## src/rtl/tt_um_jimktrains_vslc_instr_fetch.sv

```systemverilog
`timescale 1ns/1ps
// ---------------------------------------------------------------------------
// tt_um_jimktrains_vslc_instr_fetch
//
// Instruction fetch stage that sits behind the VSLC EEPROM reader. It turns
// the reader's serial byte stream into 16-bit big-endian instruction words,
// queues them in a small FIFO for the core, and drives the reader's restart
// (goto_address/address) and back-pressure (hold_n) inputs.
//
// Parameters
//   DEPTH      FIFO depth in words (power of two, 2..16)
//   GOTO_HOLD  clk cycles goto_address is held high on a jump
//
// Ports
//   clk, rst      system clock, synchronous active-high reset
//   read_ready    reader byte-complete level (edge detected here)
//   byte_read     reader data byte, valid while read_ready is high
//   goto_address  restart request to the reader
//   address       byte address to the reader, {target_word, 1'b0}
//   hold_n        low stalls the reader's SPI stream
//   jump          one-cycle refetch request from the core
//   jump_addr     refetch target (word address)
//   instr_valid   FIFO head is valid
//   instr         FIFO head word
//   instr_ready   core pops the head on instr_valid && instr_ready
//   overflow      sticky: a word arrived while the FIFO was full
//   instr_pc      (VSLC_FETCH_PC_EN only) word address of the head entry
//
// Build option: define VSLC_FETCH_PC_EN to add per-entry PC tracking and
// the instr_pc output.
// ---------------------------------------------------------------------------
module tt_um_jimktrains_vslc_instr_fetch #(
    parameter int DEPTH     = 4,
    parameter int GOTO_HOLD = 8
) (
    input  logic        clk,
    input  logic        rst,
    input  logic        read_ready,
    input  logic [7:0]  byte_read,
    output logic        goto_address,
    output logic [9:0]  address,
    output logic        hold_n,
    input  logic        jump,
    input  logic [8:0]  jump_addr,
    output logic        instr_valid,
    output logic [15:0] instr,
    input  logic        instr_ready,
`ifdef VSLC_FETCH_PC_EN
    output logic [8:0]  instr_pc,
`endif
    output logic        overflow
);

    localparam int PW = $clog2(DEPTH);
    localparam int CW = PW + 1;
    localparam int HW = $clog2(GOTO_HOLD + 1);

    localparam logic [CW-1:0] FULL_CNT    = CW'(DEPTH);
    // One slot of margin: a byte may already be in flight when hold_n drops.
    localparam logic [CW-1:0] HOLD_THRESH = CW'(DEPTH - 1);
    localparam logic [HW-1:0] HOLD_LOAD   = HW'(GOTO_HOLD - 1);

    typedef enum logic {
        STREAM = 1'b0,
        GOTO   = 1'b1
    } state_t;

    state_t          state_reg;
    logic [HW-1:0]   hold_cnt_reg;
    logic [8:0]      target_word_reg;
    logic            rr_prev_reg;
    logic            half_reg;
    logic [7:0]      high_byte_reg;
    logic [PW-1:0]   wr_ptr_reg;
    logic [PW-1:0]   rd_ptr_reg;
    logic [CW-1:0]   count_reg;
    logic            goto_address_reg;
    logic            hold_n_reg;
    logic            overflow_reg;

    logic            byte_take;
    logic            word_done;
    logic            fifo_full;
    logic            push_ok;
    logic            pop_ok;
    logic [15:0]     word_next;

    logic [15:0]     entry_data [DEPTH];

    // A jump overrides everything else in its cycle: no capture, no pop.
    always_comb begin
        byte_take = (state_reg == STREAM) && !jump && read_ready && !rr_prev_reg;
        word_done = byte_take && half_reg;
        fifo_full = (count_reg == FULL_CNT);
        push_ok   = word_done && !fifo_full;
        pop_ok    = !jump && instr_ready && (count_reg != '0);
        word_next = {high_byte_reg, byte_read};
    end

    always_ff @(posedge clk) begin
        if (rst) begin
            state_reg        <= STREAM;
            hold_cnt_reg     <= '0;
            target_word_reg  <= '0;
            rr_prev_reg      <= 1'b1;
            half_reg         <= 1'b0;
            high_byte_reg    <= '0;
            wr_ptr_reg       <= '0;
            rd_ptr_reg       <= '0;
            count_reg        <= '0;
            goto_address_reg <= 1'b0;
            hold_n_reg       <= 1'b1;
            overflow_reg     <= 1'b0;
        end else begin
            rr_prev_reg <= read_ready;
            // Registered from the current count, so it lags a count change by one clk.
            hold_n_reg  <= (count_reg < HOLD_THRESH);

            if (jump) begin
                // Entering (or re-entering) GOTO: flush and restart the reader.
                state_reg        <= GOTO;
                hold_cnt_reg     <= HOLD_LOAD;
                target_word_reg  <= jump_addr;
                goto_address_reg <= 1'b1;
                // Treat read_ready as already high so a stale level is not a byte.
                rr_prev_reg      <= 1'b1;
                half_reg         <= 1'b0;
                wr_ptr_reg       <= '0;
                rd_ptr_reg       <= '0;
                count_reg        <= '0;
            end else begin
                case (state_reg)
                    STREAM: begin
                        if (byte_take) begin
                            if (!half_reg) begin
                                high_byte_reg <= byte_read;
                                half_reg      <= 1'b1;
                            end else begin
                                half_reg <= 1'b0;
                                if (fifo_full) begin
                                    overflow_reg <= 1'b1;
                                end
                            end
                        end
                    end
                    GOTO: begin
                        if (hold_cnt_reg == '0) begin
                            state_reg        <= STREAM;
                            goto_address_reg <= 1'b0;
                        end else begin
                            hold_cnt_reg <= hold_cnt_reg - 1'b1;
                        end
                    end
                    default: state_reg <= STREAM;
                endcase

                if (push_ok) begin
                    wr_ptr_reg <= wr_ptr_reg + 1'b1;
                end
                if (pop_ok) begin
                    rd_ptr_reg <= rd_ptr_reg + 1'b1;
                end
                if (push_ok && !pop_ok) begin
                    count_reg <= count_reg + 1'b1;
                end else if (!push_ok && pop_ok) begin
                    count_reg <= count_reg - 1'b1;
                end
            end
        end
    end

    // FIFO storage: one register per slot, written when the write pointer
    // selects it. Registers (not RAM) because the head is read combinationally.
    genvar gi;
    generate
        for (gi = 0; gi < DEPTH; gi++) begin : g_entry
            logic [15:0] data_reg;

            always_ff @(posedge clk) begin
                if (rst) begin
                    data_reg <= '0;
                end else if (push_ok && (wr_ptr_reg == PW'(gi))) begin
                    data_reg <= word_next;
                end
            end

            assign entry_data[gi] = data_reg;
        end
    endgenerate

`ifdef VSLC_FETCH_PC_EN
    // Word counter follows the reader: it restarts at the jump target and
    // advances once per completed word, dropped or not, so PCs stay aligned
    // with the byte stream.
    logic [8:0] pc_cnt_reg;
    logic [8:0] entry_pc [DEPTH];

    always_ff @(posedge clk) begin
        if (rst) begin
            pc_cnt_reg <= '0;
        end else if (jump) begin
            pc_cnt_reg <= jump_addr;
        end else if (word_done) begin
            pc_cnt_reg <= pc_cnt_reg + 9'd1;
        end
    end

    generate
        for (gi = 0; gi < DEPTH; gi++) begin : g_pc
            logic [8:0] pc_reg;

            always_ff @(posedge clk) begin
                if (rst) begin
                    pc_reg <= '0;
                end else if (push_ok && (wr_ptr_reg == PW'(gi))) begin
                    pc_reg <= pc_cnt_reg;
                end
            end

            assign entry_pc[gi] = pc_reg;
        end
    endgenerate

    assign instr_pc = entry_pc[rd_ptr_reg];
`endif

    assign goto_address = goto_address_reg;
    assign address      = {target_word_reg, 1'b0};
    assign hold_n       = hold_n_reg;
    assign instr_valid  = (count_reg != '0);
    assign instr        = entry_data[rd_ptr_reg];
    assign overflow     = overflow_reg;

endmodule

```

## config.mk

```make
export PLATFORM = asap7
export DESIGN_NAME = tt_um_jimktrains_vslc_instr_fetch
export DESIGN_NICKNAME = d
export VERILOG_FILES = /design/src/rtl/tt_um_jimktrains_vslc_instr_fetch.sv
export SDC_FILE = /design/constraint.sdc
export NUM_CORES = 1
export LEC_CHECK = 0
export BUFFER_PORTS_ARGS = -buffer_cell BUFx4_ASAP7_75t_R
export CORE_AREA = 1.2 1.2 13.1 13.3
export CORNER = TC
export DETAILED_ROUTE_END_ITERATION = 8
export DIE_AREA = 0 0 14.3 14.5
export PLACE_DENSITY_LB_ADDON = 0.25
export RECOVER_POWER = 25
export SETUP_SLACK_MARGIN = 50.0
export SYNTH_ARGS = -nofsm -noshare
export SYNTH_HDL_FRONTEND = slang
export SYNTH_SLANG_ARGS = --single-unit
export TNS_END_PERCENT = 10
```

## constraint.sdc

```tcl
# times in ps, capacitances in fF
create_clock -name clk -period 280 [get_ports clk]
set_input_delay 28 -clock clk [delete_from_list [all_inputs] [get_ports clk]]
set_output_delay 28 -clock clk [all_outputs]
set_load 1 [all_outputs]
```

==> key figures, run 1 <==
Status
  • Outcome: finished, violations left
  • Failing checks: negative setup slack

Global routing
  • GRT Overall Usage: 0.08655
  • Global-route wire length before repair: 2.327 mm
  • Grt ovf: 0
  • Vias in the first global route: 4,760
  • Pin count of the biggest net entering global routing: 43

Yosys
  • Mapped Nets: 582
  • Seq cells post-synth: 98
  • Adder-cell share of the synthesized area: 0
  • Synth Instances: 560
  • Post-synth ARST share: 0
  • Combinational family with the most area after synthesis: compound AO/OA/AOI/OAI gates
  • Synth warnings: 1
  • Post-synth cell types: 31
  • Mean Syn Cell Area: 0.1243 µm²
  • Simple-Gate Fraction of Synth Area: 0.1305
  • Ys flop type: DFFHQNx1
  • Post-synthesis sequential area ratio: 0.4106
  • Xor-xnor portion of the synthesized cell area: 0.004609
  • Compound-cell area share of the yosys netlist: 0.3231
  • Synth Cell Area: 69.59 µm²

Floorplanning
  • CORE AREA: 140.5 µm²
  • Die Wd: 14.30 µm
  • Die Ht: 14.50 µm
  • DIE AREA: 207.4 µm²
  • Initial Utilization: 0.4953
  • Site Rows: 44
  • IO Count: 52

Timing
  • Least-Margin Pin Slew: 108.7 ps
  • Fin crit share: 1.081
  • Fin crit period: 302.8 ps
  • Worst Skew: 5.362 ps
  • Max_slew headroom: 0.6603
  • PnR worst setup slack: -22.81 ps
  • Number of setup violations in the final report: 16
  • Final Slew Violations: 0
  • Unrepaired setup endpoints after global routing: yes
  • Achievable Freq: 3.302 GHz
  • TNS Setup: -304.4 ps
  • Hold Vio Cnt, Final: 0

Finish
  • Max reg flops: 64
  • Layout cell share with drive strength beyond 1: 0.4144
  • P&R area growth vs syn: 17.24%
  • Final instance area: 81.59 µm²
  • Antenna diodes: 0
  • # fillers: 741
  • Nets: 642
  • Final core occ: 0.5807

Clocking
  • CTS Root Cell: BUFx4
  • Clk slew on worst S/H paths: 28 ps
  • # H-tree levels: 3
  • CTS Buffer Depth: 2
  • Clock Sinks: 98
  • Clock Latency Late Sink: 68 ps
  • CTS tree: built
  • Cts bufs inserted: 9

Pwr
  • Logic pwr share: 0.065
  • Clock power frac: 0.376
  • Leak: 91.11 nW
  • Total power: 0.0007522 W
  • Power density over the cells: 9219 nW/µm²
  • VDD IR max: 2.941 mV
  • Pint: 0.0005781 W
  • Switching share of power: 0.2314
  • NetSw: 0.0001741 W
  • Flop pwr share: 0.559

Detailed routing
  • Via count: 5,144
  • DRT iter0 DRCs: 165
  • Via/cell ratio: 7.215
  • Final ANT Viol Nets: 0
  • M4 wire len: 139 µm
  • M2 WL: 542 µm
  • Final WL: 1.460 mm
  • Wirelength per Cell: 2.048 µm
  • M3 WL: 716 µm
  • First-pass DRT Iterations: 4
  • Drt drc: 0

Hold path
  • Hold path start: rst
  • Hold path depth: 4
  • Hold Path Class: primary input to flop

Worst setup path
  • Worst Setup SP: rd_ptr_reg[0]
  • Crit. End Element: output pin
  • Crit Reg-Reg Startpoint: half_reg
  • Reg2reg path depth: 5
  • WP data arrival: 275 ps
  • Worst Setup Path Type: flop to output pin
  • Startpoint Class: flop
  • Critical Path RT: 252 ps
  • Worst-path fanout max: 7

Placement
  • DP Area: 74.74 µm²
  • Post-DP HPWL: 927 µm
  • PortBufs: 50
  • Gp weighted congestion: 0.5365

Flow run
  • Max-capacitance violation count: 0
[logic make-up after synthesis]
| family | Yosys count |
|---|---|
| compound gates | 217 |
| xor+xnor | 2 |
| buf+inv | 149 |
| flops | 98 |
| other cells | 1 |
| simple gates | 93 |
[power groups by stage]
stage | Combinational (W) | Sequential (W) | Clock (W)
2_1_floorplan | 0.0000256 | 0.000438 | 0
3_3_place_gp | 0.0000434 | 0.000438 | 0
3_5_place_dp | 0.0000438 | 0.000439 | 0
4_1_cts | 0.0000489 | 0.000420 | 0.000285
5_1_grt | 0.0000516 | 0.000421 | 0.000298
6_report | 0.0000490 | 0.000421 | 0.000283
[worst paths after layout]
path	to	slack (ps)
hold reg to reg	goto_address	66
hold / removal	hold_cnt_reg[3]	7
setup reg to reg	g_entry[0].data_reg[13]	17
setup / recovery	instr[3]	-23
[layer usage]
| layer | GRT usage | part of all wire | vias to the layer above |
|---|---|---|---|
| M7 | 0 | 0 | - |
| M6 | 0 | 0 | 0 |
| M5 | 0.03422 | 0.041 | 0 |
| M4 | 0.01503 | 0.095 | 54 |
| M3 | 0.1734 | 0.49 | 328 |
| M2 | 0.1976 | 0.37 | 2742 |
| M1 | - | - | 2020 |
[cell usage after synthesis (3+ instances only)]
cell type | instances | area [µm²]
NAND2x1 | 36 | 3.149
INVx1 | 98 | 4.287
NOR2x1 | 21 | 1.837
OA211x2 | 103 | 12.01
OR4x1 | 6 | 0.6124
BUFx6f | 12 | 1.750
DFFHQNx1 | 98 | 28.58
BUFx3 | 11 | 0.9623
AOI21x1 | 4 | 0.4666
OAI21x1 | 3 | 0.3499
BUFx2 | 25 | 1.823
AO21x1 | 99 | 8.661
NAND2x2 | 5 | 0.7290
AND3x1 | 6 | 0.5249
OA21x2 | 6 | 0.6124
AND4x1 | 4 | 0.4082
OR3x1 | 5 | 0.4374
[per-stage QoR]
stage | worst slack, ps | hold slack (ps) | std cells
floorplan | 45.23 | 42.47 | 560
global placement | 22.19 | 58.19 | 667
detailed placement | 21.51 | 58.26 | 667
CTS | -24.64 | 0.8596 | 712
global route | -33.64 | 1.767 | 713
finish | -22.81 | 7.304 | 713
[layout by cell type (no fill, tap or decap), types with 20 or more instances in the layout]
cell type	n
DFFHQNx1	96
AO21x1	99
BUFx2	25
OA211x2	103
NAND2x2	20
NAND2x1	21
INVx1	96
BUFx4f	20
BUFx4	41
NOR2x1	21
[final cells by class]
class | count | area [µm²] | area share
tie | 1 | 0.04374 | 0.0005361
clock buffer | 13 | 1.881 | 0.02305
sequential | 98 | 28.61 | 0.3506
inverter | 100 | 4.461 | 0.05468
timing repair buffer | 98 | 10.75 | 0.1317
clock inverter | 3 | 0.2916 | 0.003574
tap | 88 | 2.566 | 0.03145
multi-input combinational | 312 | 32.99 | 0.4044
[repair_timing]
action	in CTS	in global routing
setup buffers	3	0
resized for setup	48	11
pin swaps	82	92
gates cloned	6	0
setup endpoints to repair	92	94
endpoints found under the hold margin	52	5
hold buffers	20	1
[critical path: stages, from the launching register on]
cell	delay, ps
DFFHQNx2	66
BUFx6f	28
BUFx12f	23
NAND2x2	8
OA211x2	37
AO21x1	24
BUFx4f	19
Note: power is estimated with default switching activity, not from simulation.
==> run 2: changes to the inputs <==
ABC_AREA = 1   (was default)
CORE_AREA = 1.2 1.2 13.7 13.9   (was 1.2 1.2 13.1 13.3)
DIE_AREA = 0 0 14.9 15.1   (was 0 0 14.3 14.5)
==> run 2 against run 1 <==
Against the previous run: the run still ends with negative setup slack unresolved; largest power group unchanged; first-iteration DRC count shrank 65%; non-clock buffer count rose by 1; critical endpoint is now instr[6]; area after synthesis increased by 9.5%; core utilization fell by 1.4 points.
==> key figures, run 2 <==
Finish
  • Antenna diodes: 0
  • Max reg flops: 64
  • Nets: 675
  • # fillers: 776
  • Layout cell share with drive strength beyond 1: 0.2705
  • Most common cell after layout, fill and taps aside: DFFHQNx1
  • Commonest cells after routing, fill and taps aside: DFFHQNx1, AO21x1, INVx1, AOI21x1, OAI21x1
  • P&R area growth vs syn: 14.69%
  • Register area: 28.59 µm²
  • Multi-input logic area: 39.67 µm²

Timing
  • PnR worst setup slack: -8.687 ps
  • Max_slew headroom: 0.5161
  • Achievable Freq: 3.464 GHz
  • Fin crit period: 288.7 ps
  • TNS Setup: -153.8 ps
  • Least-Margin Pin Slew: 154.8 ps
  • Final Slew Violations: 0
  • Fin crit share: 1.031
  • Number of setup violations in the final report: 40
  • Hold Vio Cnt, Final: 0
  • Unrepaired setup endpoints after global routing: yes
  • Worst Skew: 4.594 ps

Flow run
  • Max-capacitance violation count: 0

Global routing
  • GRT Overall Usage: 0.08222
  • Vias in the first global route: 4,987
  • Global-route wire length before repair: 2.409 mm
  • Pin count of the biggest net entering global routing: 53
  • Grt ovf: 0

Pwr
  • Logic pwr share: 0.089
  • Leak: 86.67 nW
  • VDD IR max: 2.458 mV
  • Switching share of power: 0.2327
  • Flop pwr share: 0.573
  • Power density over the cells: 8369 nW/µm²
  • Clock power frac: 0.338
  • NetSw: 0.0001702 W
  • Pint: 0.0005613 W

Yosys
  • Most instantiated cells after synthesis: DFFHQNx1, AO21x1, INVx1, AOI21x1, OAI21x1
  • Post-synthesis sequential area ratio: 0.3749
  • Largest area contributor in the synthesized netlist: DFFHQNx1
  • Top-count cell post-synth: DFFHQNx1
  • Mapped Nets: 612
  • Mean Syn Cell Area: 0.1292 µm²
  • Ys flop type: DFFHQNx1
  • Synth area leaders: DFFHQNx1, AOI21x1, AO21x1
  • Post-synth cell types: 30
  • Simple-Gate Fraction of Synth Area: 0.1787
  • Synth Cell Area: 76.22 µm²
  • Adder-cell share of the synthesized area: 0
  • Xor-xnor portion of the synthesized cell area: 0.002104
  • Combinational family with the most area after synthesis: compound AO/OA/AOI/OAI gates
  • Compound-cell area share of the yosys netlist: 0.3388
  • Post-synth ARST share: 0
  • Seq cells post-synth: 98
  • Synth top area share: 0.3749
  • Synth Instances: 590
  • Synth warnings: 1

Floorplanning
  • Die Ht: 15.10 µm
  • Site Rows: 46
  • Die Wd: 14.90 µm
  • IO Count: 52
  • DIE AREA: 225.0 µm²
  • CORE AREA: 154.3 µm²
  • Initial Utilization: 0.4941

Status
  • Outcome: finished, violations left
  • Failing checks: negative setup slack

Detailed routing
  • Via count: 5,180
  • Wirelength per Cell: 1.931 µm
  • DRT iter0 DRCs: 58
  • Final WL: 1.448 mm
  • Final ANT Viol Nets: 0
  • Via/cell ratio: 6.907
  • First-pass DRT Iterations: 4
  • Drt drc: 0

Clocking
  • CTS Buffer Depth: 2
  • Clock Sinks: 98
  • # H-tree levels: 3
  • Cts bufs inserted: 9
  • CTS Root Cell: BUFx4
  • Clk slew on worst S/H paths: 28 ps
  • Clock Latency Late Sink: 66 ps
  • CTS tree: built

Placement
  • DP Worst Slack: 8.389 ps
  • PortBufs: 50
  • Gp weighted congestion: 0.5462
  • Post-DP HPWL: 972.9 µm

Worst setup path
  • WP data arrival: 261 ps
  • Worst Setup SP: rd_ptr_reg[1]
  • Worst Setup Path Type: flop to output pin
  • Startpoint Class: flop
  • Critical Path RT: 252 ps
  • Crit Reg-Reg Startpoint: state_reg
  • Crit. End Element: output pin
  • Worst-path fanout max: 17

Hold path
  • Hold path start: jump_addr[1]
  • Hold Path Class: primary input to flop
run 2: changes by cell type after synthesis, sizes merged, moves of 6 or more:
cell   delta
OAI21    +50
OR3      +13
NAND3    +36
INV      -19
OR4       -6
OA21     +33
NAND2     -9
OA211   -103
AOI21    +65
AO21     -14
run 2: cells by family (layout without fill, tap and decap cells):
family,count (synthesis),in the layout
AO/OA/AOI/OAI,247,247
buffers and inverters,128,196
AND/OR/NAND/NOR,115,115
other,1,1
XOR/XNOR,1,1
flip-flops,98,98
run 2: path summary, 6_finish.rpt:
check | to | slack, ps | depth (start not counted)
setup reg to reg | g_entry[2].data_reg[9] | -8 | 8
hold / removal | target_word_reg[1] | 6 | 3
hold reg to reg | g_entry[3].data_reg[3] | 52 | 1
setup / recovery | instr[6] | -9 | 5
run 2: through the flow:
step           power (W)  cell area, µm²  hold WS [ps]  cells    util
2_1_floorplan  0.0004785           76.72         34.68    590       -
3_3_place_gp   0.0004977           82.33         51.74    710  0.5337
3_5_place_dp   0.0004982           82.33         52.41    710  0.5337
4_1_cts        0.0007354           87.32         3.260    750  0.5661
5_1_grt        0.0007504           87.42         1.151    750  0.5667
6_report       0.0007316           87.42         5.896    750  0.5667
run 2: power groups by stage:
stage                     clock [W]  sequential [W]  combinational [W]
after floorplan                   0        0.000437          0.0000416
after global placement            0        0.000437          0.0000608
after detailed placement          0        0.000437          0.0000613
after CTS                  0.000251        0.000419          0.0000656
after global routing       0.000263        0.000419          0.0000685
final                      0.000247        0.000419          0.0000653
run 2: cell type report:
class,instances,share of cell area
timing repair buffer,99,0.1249
sequential,98,0.3271
multi-input combinational,363,0.4538
tie,1,0.0005003
tap,92,0.03069
inverter,81,0.04219
clock buffer,16,0.02085
run 2: repair_timing:
item,CTS,global route
setup buffers,5,0
gates cloned,1,0
pin swaps,106,49
hold buffers,18,0
endpoints found under the hold margin,29,0
endpoints found under the setup margin,91,87
gates resized for setup,35,8
run 2: worst max-delay path: stages, from the launching register on:
cell and delay (ps):
DFFHQNx1 69, BUFx10 38, AO21x1 23, AO21x1 24
NAND2x1 14, BUFx4 26
run 2: metal layers:
| metal | vias up | track usage | routed length (µm) |
|---|---|---|---|
| M7 | - | 0 | 0 |
| M6 | 0 | 0 | 0 |
| M5 | 2 | 0.02162 | 33 |
| M4 | 37 | 0.02106 | 117 |
| M3 | 242 | 0.1727 | 729 |
| M2 | 2823 | 0.1816 | 568 |
| M1 | 2076 | - | - |
==> run 3: changes to the inputs <==
CTS_BUF_LIST = BUFx8_ASAP7_75t_R   (was default)
==> run 3 against run 2 <==
Against the previous run: the run still ends with negative setup slack unresolved; non-clock buffer count stayed put; final area up 6.3%; die area is the same; clock power rose by 16%; worst setup slack better by 7.0 ps; worst hold slack got worse by 3.0 ps; count of clock-buffer cells in the layout fell by 4; core utilization increased by 3.6 points; critical path depth is 1 higher; power increased by 5.5%; combinational power shrank 2%; critical path type unchanged; largest power group unchanged.
==> key figures, run 3 (synthesized netlist as in run 2, its figures left out) <==
Finish
  • Max reg flops: 64
  • Commonest cells after routing, fill and taps aside: DFFHQNx1, AO21x1, INVx1, AOI21x1, OAI21x1
  • Nets: 675
  • P&R area growth vs syn: 21.90%
  • Multi-input logic area: 43.67 µm²
  • Antenna diodes: 0
  • Finished Layout Cells: 750
  • Layout cell share with drive strength beyond 1: 0.3146
  • # fillers: 743
  • Most common cell after layout, fill and taps aside: DFFHQNx1
  • Register area: 28.59 µm²

Timing
  • Hold Vio Cnt, Final: 0
  • Number of setup violations in the final report: 2
  • Fin crit share: 1.006
  • Max_slew headroom: 0.4343
  • Achievable Freq: 3.551 GHz
  • Min Hold Slack: 2.945 ps
  • PnR worst setup slack: -1.646 ps
  • Fin crit period: 281.6 ps
  • Final Slew Violations: 0
  • Worst Skew: 3.707 ps
  • Least-Margin Pin Slew: 181.0 ps
  • Unrepaired setup endpoints after global routing: yes

Detailed routing
  • Wirelength per Cell: 2.073 µm
  • Final WL: 1.555 mm
  • First-pass DRT Iterations: 4
  • DRT iter0 DRCs: 91
  • Drt drc: 0
  • Via count: 5,183
  • Via/cell ratio: 6.911
  • Final ANT Viol Nets: 0

Status
  • Failing checks: negative setup slack
  • Outcome: finished, violations left

Global routing
  • Pin count of the biggest net entering global routing: 53
  • Global-route wire length before repair: 2.395 mm
  • Vias in the first global route: 4,902
  • Grt ovf: 0
  • GRT Overall Usage: 0.08192

Placement
  • Post-DP HPWL: 972.9 µm
  • Placed cell count: 710
  • PortBufs: 50
  • Gp weighted congestion: 0.5462
  • DP Worst Slack: 8.389 ps

Clocking
  • Clock Latency Late Sink: 56 ps
  • Cts bufs inserted: 9
  • CTS tree: built
  • CTS Root Cell: BUFx8
  • Clk slew on worst S/H paths: 18 ps
  • Clock Sinks: 98
  • # H-tree levels: 3
  • CTS Buffer Depth: 2

Hold path
  • Hold Path Class: primary input to flop

Pwr
  • Power density over the cells: 8310 nW/µm²
  • VDD IR max: 2.700 mV
  • Leak: 94.75 nW
  • Total power: 0.0007722 W

Floorplanning
  • Initial Utilization: 0.4941
  • Die Wd: 14.90 µm
  • IO Count: 52
  • DIE AREA: 225.0 µm²
  • Site Rows: 46
  • CORE AREA: 154.3 µm²
  • Die Ht: 15.10 µm

Worst setup path
  • Worst-path fanout max: 6
  • Crit. End Element: output pin
  • Startpoint Class: flop
  • Critical Path RT: 252 ps
  • WP data arrival: 254 ps
  • Worst Setup Path Type: flop to output pin

Flow run
  • Max-capacitance violation count: 0
-- run 3: cell type report --
type	count	area share
multi-input combinational	363	0.4700
sequential	98	0.3077
tie	1	0.0004707
clock buffer	12	0.02260
inverter	81	0.04001
timing repair buffer	99	0.1282
tap	92	0.02887
clock inverter	4	0.002197
-- run 3: per-stage QoR --
step                utilization  area [µm²]  TNS [ps]
floorplan                     -       76.72         0
global placement         0.5337       82.33         0
detailed placement       0.5337       82.33         0
CTS                      0.5597       86.34         0
global route             0.6024       92.92    -89.00
finish                   0.6024       92.92    -1.990
-- run 3: path summary, 6_finish.rpt --
| kind | startpoint | to | slack (ps) | depth (start not counted) |
|---|---|---|---|---|
| max | rd_ptr_reg[1] | instr[6] | -2 | 6 |
| min | jump_addr[1] | target_word_reg[1] | 3 | 2 |
| max reg2reg | state_reg | g_entry[2].data_reg[12] | 0.1 | 8 |
| min reg2reg | g_entry[3].data_reg[13] | g_entry[3].data_reg[13] | 53 | 1 |
-- run 3: what timing repair did --
action | in CTS | in global routing
setup buffers | 5 | 10
pin swaps | 106 | 110
gates cloned | 1 | 5
endpoints found under the hold margin | 0 | 3
resized for setup | 33 | 52
setup endpoints to repair | 84 | 93
hold buffers | 0 | 3
-- run 3: power breakdown --
part           leakage (nW)   total, W  switching, W  internal (W)
Combinational          70.1  0.0000643     0.0000358     0.0000285
Sequential             21.6   0.000422    0.00000259      0.000419
Clock                  3.02   0.000286      0.000138      0.000148
-- run 3: metal layers --
layer / vias up / track usage / wire, µm
M7: - / 0 / 0
M6: 0 / 0 / 0
M5: 0 / 0.02143 / 27
M4: 33 / 0.02209 / 132
M3: 241 / 0.1716 / 810
M2: 2859 / 0.1805 / 585
M1: 2050 / - / -
-- run 3: critical path, cell delays in order, from the launching register on --
cell	delay, ps
DFFHQNx1	67
INVx2	19
BUFx3	27
AO21x1	23
AO21x1	23
NAND2x1	12
BUFx4	25
